$ cat src/rtl/wrr_arbiter.sv
// Weighted round-robin / fixed-priority arbiter for N requesters.
// Produces a registered one-hot grant with its index; each weight sets a grant burst length.
module wrr_arbiter #(
  parameter int N  = 4,
  parameter int WW = 4,
  parameter int IW = $clog2(N)
) (
  input  logic            clk,
  input  logic            rst_n,
  input  logic [N-1:0]    req,
  input  logic [N*WW-1:0] weight,
  input  logic            mode,
  output logic [N-1:0]    grant,
  output logic            grant_valid,
  output logic [IW-1:0]   grant_id
);

  logic [N-1:0]  grant_q, grant_d;
  logic          grant_valid_q, grant_valid_d;
  logic [IW-1:0] grant_id_q, grant_id_d;
  logic [WW-1:0] credit_q, credit_d;
  logic [IW-1:0] ptr_q, ptr_d;

  logic          holder_req;
  logic          hold;
  logic          win_found;
  logic [IW-1:0] win_idx;
  logic [IW-1:0] cand_idx;
  int            cand;

  // A zero weight field still earns one grant cycle.
  function automatic logic [WW-1:0] eff_weight(input logic [N*WW-1:0] w,
                                               input logic [IW-1:0]   idx);
    logic [WW-1:0] f;
    f = w[int'(idx)*WW +: WW];
    return (f == '0) ? WW'(1) : f;
  endfunction

  always_comb begin
    grant_d       = '0;
    grant_valid_d = 1'b0;
    grant_id_d    = '0;
    credit_d      = credit_q;
    ptr_d         = ptr_q;
    win_found     = 1'b0;
    win_idx       = '0;
    cand          = 0;
    cand_idx      = '0;

    holder_req = grant_valid_q && req[grant_id_q];
    // Credit is forced to 0 in fixed-priority mode, so a 1->0 switch never holds.
    hold       = !mode && holder_req && (credit_q > WW'(1));

    // Fixed priority scans from index 0; round-robin scans from the slot after the pointer.
    for (int k = 0; k < N; k++) begin
      cand     = mode ? k : (int'(ptr_q) + 1 + k) % N;
      cand_idx = IW'(cand);
      if (!win_found && req[cand_idx]) begin
        win_found = 1'b1;
        win_idx   = cand_idx;
      end
    end

    if (hold) begin
      grant_d       = grant_q;
      grant_valid_d = 1'b1;
      grant_id_d    = grant_id_q;
      credit_d      = credit_q - WW'(1);
    end else if (win_found) begin
      grant_d[win_idx] = 1'b1;
      grant_valid_d    = 1'b1;
      grant_id_d       = win_idx;
      ptr_d            = win_idx;
      credit_d         = mode ? '0 : eff_weight(weight, win_idx);
    end else begin
      credit_d = '0;
    end
  end

  always_ff @(posedge clk or negedge rst_n) begin
    if (!rst_n) begin
      grant_q       <= '0;
      grant_valid_q <= 1'b0;
      grant_id_q    <= '0;
      credit_q      <= '0;
      ptr_q         <= IW'(N - 1);
    end else begin
      grant_q       <= grant_d;
      grant_valid_q <= grant_valid_d;
      grant_id_q    <= grant_id_d;
      credit_q      <= credit_d;
      ptr_q         <= ptr_d;
    end
  end

  assign grant       = grant_q;
  assign grant_valid = grant_valid_q;
  assign grant_id    = grant_id_q;

endmodule
$ cat config.mk
export PLATFORM = ihp-sg13g2
export DESIGN_NAME = wrr_arbiter
export DESIGN_NICKNAME = d
export VERILOG_FILES = /design/src/rtl/wrr_arbiter.sv
export SDC_FILE = /design/constraint.sdc
export NUM_CORES = 1
export LEC_CHECK = 0
export BUFFER_PORTS_ARGS = -buffer_cell sg13g2_buf_2
export CORE_AREA = 20 20 83 86
export CTS_CLUSTER_DIAMETER = 150
export DETAILED_ROUTE_END_ITERATION = 8
export DIE_AREA = 0 0 103 106
export PLACE_DENSITY = 0.82
export SLEW_MARGIN = 20
export SYNTH_ARGS = -nofsm -noshare
export SYNTH_HDL_FRONTEND = slang
export SYNTH_SLANG_ARGS = --single-unit
$ cat constraint.sdc
create_clock -name clk -period 1.25 [get_ports clk]
set_input_delay 0.125 -clock clk [delete_from_list [all_inputs] [get_ports clk]]
set_output_delay 0.125 -clock clk [all_outputs]
set_load 0.02 [all_outputs]
### Yosys cells after proc, flatten, opt, wreduce, memory -nomap -nowiden

Index checks and enable logic that the tools add are counted.

| storage, ports and cells | value |
|---|---|
| register bits | 13 |
| input port bits | 23 |

| cells by class | value |
|---|---|
| shift operators | 1 |
| reductions and logical operators | 13 |
| $lt $le $gt $ge | 8 |
| bitwise logic cells | 1 |
| muxes and demuxes | 32 |
| $add $sub $neg | 5 |

Operators with widths:

| cell | number |
|---|---|
| 2-to-1 mux 4 bit | 5 |
| < comparator 2 x 3 -> 1 bit, second input constant | 6 |
| 2-to-1 mux 2 bit | 9 |
| variable part select 16 x 5 -> 4 bit | 1 |
| 2-to-1 mux 1 bit | 12 |
| binary-select mux 1 bit (select 2 bit) | 5 |
| logical AND 1 bit | 7 |
| adder 2 x 1 -> 2 bit, second input constant | 2 |
| adder 2 bit, second input constant | 2 |
| greater-than comparator 4 x 1 -> 1 bit, second input constant | 1 |
| zero test 1 bit | 4 |
| zero test 4 bit | 1 |
| subtractor 4 x 1 -> 4 bit, second input constant | 1 |
| demux 1 bit (select 2 bit) | 1 |
| >= comparator 2 x 1 -> 1 bit, second input constant | 1 |
| AND reduction 2 bit | 1 |
| inverter 1 bit | 1 |

### Depth between registers and ports, before layout

Gate-level depths: netlist of the first run.

| depth | value |
|---|---|
| depth after elaboration | 20 |
| gate-level depth with buffers | 9 |

### Least setup slack after synthesis of the first run

OpenSTA, ideal clock, no wires.

| timing path | value |
|---|---|
| kind | reg2reg |
| start point | register ptr_q[0] |
| end point | register credit_q[0] |
| cell stages (with the launch flop) | 9 |
| data arrival time | 1.207 ns |
| path buffers | 2 |
| data required time | 1.123 ns |
| slack | -0.083 ns |
| clock period less this slack | 1.333 ns |
| cells stage by stage | dfrbpq_1 -> buf_16 -> nand2_1 -> mux2_1 -> a221oi_1 -> buf_4 -> mux4_1 -> or2_1 -> o21ai_1 |

| between the ends | value |
|---|---|
| longest elaborated chain between the ends | 20 |
| elaborated cells on any way between the ends | 36 |
| classes of those cells | 4 x add/sub; 1 x shift; 24 x mux; 7 x reduce/logical |

RTL lines:

| element | RTL line | source |
|---|---|---|
| start, declared | 22 | `logic [IW-1:0] ptr_q, ptr_d;` |
| start signal, assigned | 86 | `ptr_q <= IW'(N - 1);` |
| start signal, assigned | 92 | `ptr_q <= ptr_d;` |
| adder 2 x 1 -> 2 bit * | 56 | `cand = mode ? k : (int'(ptr_q) + 1 + k) % N;` |
| parallel branches: the longest is 17 deep, another holds adder 2 x 1 -> 2 bit | - |  |
| 2-to-1 mux 4 bit * | 69 | `end else if (win_found) begin` |
| 2-to-1 mux 4 bit * | 64 | `if (hold) begin` |
| named net credit_d[0] | 21 | `logic [WW-1:0] credit_q, credit_d;` |
| end signal, assigned | 91 | `credit_q <= credit_d;` |
| end, declared | 21 |  |

Mark *: on every way through the listed nets, which the timed path passes. The select of a mux whose other input is x is not followed.
A chain may end at the register's enable or synchronous reset.

### Final worst setup path of the first run

Ends and elaborated chain as after synthesis.

==> results of run 1 <==
==> layout by cell type, fill, tap and decap left out, types with 3 or more instances in the layout <==
| cell | n |
|---|---|
| o21ai_1 | 12 |
| nor2b_1 | 4 |
| dfrbpq_1 | 11 |
| mux4_1 | 5 |
| inv_1 | 7 |
| buf_2 | 39 |
| buf_1 | 28 |
| nand2b_1 | 3 |
| nor2_1 | 11 |
| mux2_1 | 6 |
| a21oi_1 | 5 |
| buf_8 | 4 |
| xnor2_1 | 3 |
| nand2_1 | 6 |
| nand3_1 | 4 |
| or2_1 | 3 |
| nor3_1 | 4 |
==> metrics by stage <==
stage / area (sq um) / cells / setup WS, ps
floorplan: 1822 / 109 / -67.96
CTS: 2312 / 172 / -196.2
detailed placement: 2214 / 165 / -172.0
global placement: 2214 / 165 / -147.6
finish: 2346 / 174 / -240.3
global route: 2346 / 174 / -266.9
==> per-layer routing <==
layer | vias up | part of all wire (%) | GRT usage [%]
Metal1 | 520 | - | -
Metal4 | 0 | 3.5 | 0.2759
Metal2 | 499 | 62 | 16.23
Metal3 | 29 | 34 | 7.044
Metal5 | - | 0 | 0
==> sequential cells by signal, indices dropped and copies added, names as in the netlist <==
register     flops
credit_q         4
grant            4
grant_id         2
grant_valid      1
ptr_q            2
==> worst paths after layout <==
check	start	end	slack, ps	cells past startpoint
min reg2reg	grant[1]$_DFFE_PN0N_	grant[1]$_DFFE_PN0N_	310	2
max reg2reg	ptr_q[0]$_DFFE_PN1P_	credit_q[0]$_DFF_PN0_	-240	9
max	ptr_q[0]$_DFFE_PN1P_	credit_q[0]$_DFF_PN0_	-240	9
max in group asynchronous	rst_n	credit_q[0]$_DFF_PN0_	790	2
min in group clk	req[3]	grant_valid$_DFF_PN0_	270	3
min	rst_n	grant_id[1]$_DFFE_PN0N_	170	1
==> final cells by class <==
class,count,area (sq um)
Inverter,6,32.66
Timing Repair Buffer,69,638.7
Sequential cell,13,640.5
Fill cell,199,1428
Multi-Input combinational cell,82,1002
Clock inverter,1,5.443
Clock buffer,3,27.22
==> worst max-delay path, stage by stage, from the launching register on <==
cell      delay [ps]
dfrbpq_2         230
buf_2             90
buf_1             70
mux2_2           140
o21ai_1           80
a221oi_1         130
buf_4            170
mux4_1           240
or2_1            120
o21ai_1           80
==> where the power goes <==
group / total, W / switching (W) / internal, W
sequential: 0.000895 / 0.0000988 / 0.000797
clock: 0.000143 / 0.0000918 / 0.0000509
combinational: 0.00114 / 0.000485 / 0.000652
==> timing repair <==
item	CTS	global route
pin swaps	3	3
setup endpoints to repair	10	12
gates resized for setup	4	3
gates cloned	0	0
setup buffers	3	2
==> logic make-up (layout without fill, tap and decap cells) <==
logic type / Yosys count / in the layout / synth area share, %
AOI/OAI and AO/OA: 22 / 22 / 11.90
xor gates and xnor gates: 4 / 4 / 3.200
buffers and inverters: 14 / 79 / 10.60
DFF: 13 / 13 / 35.10
muxes: 13 / 13 / 18.70
and+or+nand+nor: 43 / 43 / 20.50
==> out/qor.csv, run 1 <==
stage;metric;value;unit
detailed_routing;wl_metal4;154;um
floorplanning;die_w;103;um
synth;netlist_top_cells_count;13 x dfrbpq_1, 12 x o21ai_1, 11 x nor2_1;
floorplanning;die_h;106;um
power_and_ir_drop;p_per_area;927.0;mW/mm^2
synth;synth_largest_area_cell;dfrbpq_1;
clock_tree;root_buffer;buf_2;
placed_design;io_buffers;29;
outcome;failed_checks;negative setup slack;
timing;holdWs;174.8;ps
synth;ys_types;28;
clock_tree;cts_buffers;3;
timing;fmaxAchievable;671.0;MHz
detailed_routing;drcViolationCount;0;
setup_path;worstSetupEndpointType;flip-flop;
floorplanning;n_tap_cell;0;
timing;max_slew_margin;91.74;%
placed_design;post-dp-hpwl;3389;um
clock_tree;hold_buffers;0;
synth;synth_seq_area_share;35.10;%
timing;grt_setup_unrepaired;yes;
timing;fin_tns_setup;-1436;ps
detailed_routing;dr_wl_metal3;1510;um
detailed_routing;totalWireLength;4418;um
timing;min_period;1490;ps
synth;yosysMostFrequentCell;dfrbpq_1;
setup_path;worstPathRequired;1300;ps
layout;fin_nets;198;
detailed_routing;ant_nets;0;
clock_tree;cts_tree;done;
layout;antenna_cells;0;
setup_path;path_class;reg -> reg;
floorplanning;fp.dieArea;0.01092;sq mm
detailed_routing;via_count;1048;
power_and_ir_drop;vdd_drop_max;6050;uV
layout;drive_above_1_share;31.03;%
global_route;grt-ovfl-total;0;
clock_tree;cts.clk_slew.worst_paths;80;ps
timing;skew;6.564;ps
timing;setup_ws;-240.3;ps
timing;slew_viol_final;0;
synth;ys.flop_type;dfrbpq_1;
placed_design;gp_congestion;0.4969;
floorplanning;initial_core_util;48.08;%
clock_tree;clk_latency;180;ps
detailed_routing;drtIter0Drc;75;
detailed_routing;drt_first_pass_iters;4;
min_path;min_path_type;in -> async;
timing;drv_fanout;0;
synth;synth.cell_area;0.001814;sq mm
synth;ys_warn_count;1;
synth;yosysTopAreaCellShare;35.10;%
timing;setup_viol;12;
timing;finalCritPeriodShare;119.2;%
outcome;status;finished with violations;
power_and_ir_drop;cellLeakagePower;105.8;nW
setup_path;worstSetupStartpointType;flip-flop;
global_route;grt_pass1_wl;6595;um
floorplanning;core.rowCount;16;
floorplanning;core_area;0.003774;sq mm
detailed_routing;metal2_length;2752;um
detailed_routing;viasPerCell;6.023;
timing;worst_pin_slew;207.1;ps
clock_tree;numClockSinks;13;
global_route;grt_max_degree;9;
layout;area_growth;29.30;%
setup_path;arrival;1540;ps
synth;netlist_top_cells_area;dfrbpq_1 35%, mux4_1 11%, mux2_1 6.0%;
global_route;track_usage;5.520;%
synth;synth_cells;109;
timing;finalHoldViolCount;0;
detailed_routing;wl_per_cell;25.39;um
synth;yosys_register_bits;13;
synth;syn_nets;132;
synth;synth_area_per_cell;16.65;sq um
floorplanning;num_io_pins;30;
setup_path;crit_fanout;5;
power_and_ir_drop;p_total;0.002175;W
global_route;grt_pass1_vias;1065;
run;drv_cap;0;
clock_tree;htreeDepth;1;
layout;final_util;62.16;%
global_route;antenna_found_initial;0;
clock_tree;clk_path_buf_depth;2;
Note: power is estimated with default switching activity, not from simulation.
==> inputs of run 2 (changes only) <==
--- a/config.mk
+++ b/config.mk
@@ -5,12 +5,13 @@
 export SDC_FILE = /design/constraint.sdc
 export NUM_CORES = 1
 export LEC_CHECK = 0
+export ABC_AREA = 1
 export BUFFER_PORTS_ARGS = -buffer_cell sg13g2_buf_2
 export CORE_AREA = 20 20 83 86
 export CTS_CLUSTER_DIAMETER = 150
 export DETAILED_ROUTE_END_ITERATION = 8
 export DIE_AREA = 0 0 103 106
-export PLACE_DENSITY = 0.82
+export PLACE_DENSITY = 0.84
 export SLEW_MARGIN = 20
 export SYNTH_ARGS = -nofsm -noshare
 export SYNTH_HDL_FRONTEND = slang
==> out/qor.csv, run 2 <==
stage;metric;value;unit
outcome;status;finished with violations;
outcome;failed_checks;negative setup slack;
timing;setup_ws;-418.7;ps
synth;yosys_register_bits;13;
setup_path;crit_chain;buf_2, inv_1, nor2_2, buf_1, nand2_2, nand2_2, nand2_1, nand2_1, nand2_2, nand2_2, nand2_2, nand2_2, nor2_2, buf_8, nand2_2, nand2_2, nor2_2, nand3_1, nand2_1, nand2_2, nand2_2;
global_route;grt_pass1_vias;1342;
timing;fmaxAchievable;599.3;MHz
clock_tree;clk_path_buf_depth;2;
timing;slew_viol_final;0;
setup_path;worstSetupStartpointType;flip-flop;
global_route;grt-ovfl-total;0;
placed_design;io_buffers;29;
detailed_routing;totalWireLength;5759;um
run;drv_cap;0;
timing;max_slew_margin;91.42;%
synth;yosysTopAreaCellShare;33.82;%
synth;synth_seq_area_share;33.82;%
clock_tree;cts_buffers;3;
synth;synth.cell_area;0.001883;sq mm
clock_tree;numClockSinks;13;
timing;finalHoldViolCount;0;
timing;setup_viol;12;
synth;synth_area_per_cell;12.15;sq um
global_route;antenna_found_initial;0;
setup_path;worstPathRequired;1310;ps
setup_path;slowest_delay;220;ps
global_route;grt_pass1_wl;8071;um
detailed_routing;metal2_length;2945;um
timing;grt_setup_unrepaired;yes;
detailed_routing;drt_first_pass_iters;4;
synth;synth_largest_area_cell;dfrbpq_1;
synth;netlist_top_cells_area;dfrbpq_1 34%, nand2_1 16%, nand2_2 9.2%;
timing;min_period;1669;ps
power_and_ir_drop;p_total;0.002996;W
timing;finalCritPeriodShare;133.5;%
placed_design;dp_cells;233;
layout;mostFrequentLayoutCells;55 x buf_1, 41 x buf_2, 35 x nand2_2;
floorplanning;die_w;103;um
detailed_routing;ant_nets;0;
floorplanning;core_area;0.003774;sq mm
detailed_routing;viasPerCell;5.777;
timing;worst_pin_slew;215.0;ps
synth;syn_nets;178;
floorplanning;fp.dieArea;0.01092;sq mm
detailed_routing;drtIter0Drc;133;
min_path;min_path_type;in -> async;
floorplanning;initial_core_util;49.90;%
layout;final_util;75.77;%
detailed_routing;drcViolationCount;0;
setup_path;crit_fanout;3;
clock_tree;cts.clk_slew.worst_paths;80;ps
power_and_ir_drop;cellLeakagePower;82.76;nW
power_and_ir_drop;vdd_drop_max;9275;uV
setup_path;worstSetupEndpointType;flip-flop;
timing;drv_fanout;0;
synth;yosysMostFrequentCell;nand2_1;
layout;finalNonFillerCells;256;
detailed_routing;wl_per_cell;22.50;um
clock_tree;clk_latency;180;ps
clock_tree;root_buffer;buf_2;
setup_path;arrival;1730;ps
layout;fin_nets;280;
floorplanning;die_h;106;um
synth;synth_cells;155;
detailed_routing;via_count;1479;
layout;fillers;162;
clock_tree;hold_buffers;0;
placed_design;post-dp-hpwl;3999;um
detailed_routing;top_layer_used;Metal4;
setup_path;cp_top_family;simple AND/OR/NAND/NOR gates;
synth;netlist_top_cells_count;41 x nand2_1, 16 x nand2_2, 16 x nand3_1;
layout;drive_above_1_share;38.28;%
clock_tree;htreeDepth;1;
detailed_routing;dr_wl_metal3;2052;um
global_route;grt_max_degree;9;
global_route;track_usage;6.637;%
floorplanning;core.rowCount;16;
setup_path;crit_buf_inv;4;
synth;ys.flop_type;dfrbpq_1;
setup_path;path_class;reg -> reg;
power_and_ir_drop;p_per_area;1048;mW/mm^2
floorplanning;num_io_pins;30;
setup_path;crit_slowest_cell;dfrbpq_2;
floorplanning;n_tap_cell;0;
clock_tree;cts_tree;done;
layout;layout_commonest_cell;buf_1;
setup_path;critPathMostFrequentCell;nand2_2;
detailed_routing;wl_metal4;761;um
timing;skew;10.16;ps
layout;antenna_cells;0;
placed_design;gp_congestion;0.5504;
layout;area_growth;51.83;%
synth;ys_warn_count;1;
synth;ys_types;23;
run 2: cell count changes after synthesis, sizes merged, moves of 3 or more:
cell | before | now
nand2 | 7 | 57
nand3 | 4 | 16
inv | 6 | 16
nor2 | 11 | 20
buf | 8 | 2
mux2 | 8 | 2
mux4 | 5 | 0
nor3 | 5 | 1
or2 | 4 | 0
nor2b | 5 | 2
o21ai | 12 | 9
run 2: area by class of cell:
class / instances / area (sq um) / area share [%]
clock buffers: 3 / 27.22 / 0.9518
clock inverters: 1 / 5.443 / 0.1904
inverters: 16 / 101.6 / 3.553
flip-flops and latches: 13 / 638.7 / 22.34
multi-input cells: 124 / 1210 / 42.32
repair buffers: 99 / 876.4 / 30.65
run 2: metal layers:
| layer | track usage (%) | vias to the layer above |
|---|---|---|
| Metal1 | - | 706 |
| Metal2 | 19.36 | 654 |
| Metal3 | 7.900 | 119 |
| Metal4 | 1.287 | 0 |
| Metal5 | 0 | - |
run 2: repair_timing:
action | in CTS | in global routing
cloned | 0 | 0
setup buffers | 7 | 16
resized for setup | 16 | 20
pin swaps | 3 | 20
endpoints found under the setup margin | 12 | 12
run 2: path summary, 6_finish.rpt:
kind	startpoint	endpoint	slack, ps	depth (start not counted)
max in group asynchronous	rst_n	credit_q[3]$_DFF_PN0_	780	2
worst min-delay path	rst_n	credit_q[1]$_DFF_PN0_	180	1
min in group clk	grant[2]$_DFFE_PN0N_	grant[2]$_DFFE_PN0N_	320	2
worst min register to register	grant[2]$_DFFE_PN0N_	grant[2]$_DFFE_PN0N_	320	2
worst max register to register	ptr_q[0]$_DFFE_PN1P_	credit_q[0]$_DFF_PN0_	-420	21
worst max-delay path	ptr_q[0]$_DFFE_PN1P_	credit_q[0]$_DFF_PN0_	-420	21
run 2: per-stage QoR:
step | setup WS [ps] | cell area (sq um) | hold WS, ps | setup TNS [ps]
6_report | -418.7 | 2859 | 178.2 | -2993
3_3_place_gp | -295.6 | 2513 | 292.8 | -1546
2_1_floorplan | -74.04 | 1889 | 222.0 | -74.04
3_5_place_dp | -398.5 | 2513 | 304.1 | -2684
4_1_cts | -275.1 | 2662 | 180.2 | -1656
5_1_grt | -528.3 | 2859 | 164.7 | -4300
run 2: worst reg2reg max path: cells and delay by family, from the launching register on:
kind | cells | stage delay (ps)
simple gates | 17 | 1030
buf+inv | 4 | 320
flops | 1 | 220
run 2: report_power, final:
group | switching [W] | internal, W
clock | 0.0000895 | 0.0000509
sequential | 0.0000805 | 0.000812
combinational | 0.00103 | 0.000931
total | 0.00120 | 0.00179
run 2: cell families after synthesis:
kind of cell | count (synthesis) | share of synthesized area, %
flops | 13 | 33.82
buf+inv | 18 | 7.322
mux | 2 | 1.927
xor+xnor | 2 | 1.541
compound gates | 19 | 9.634
simple gates | 101 | 45.76
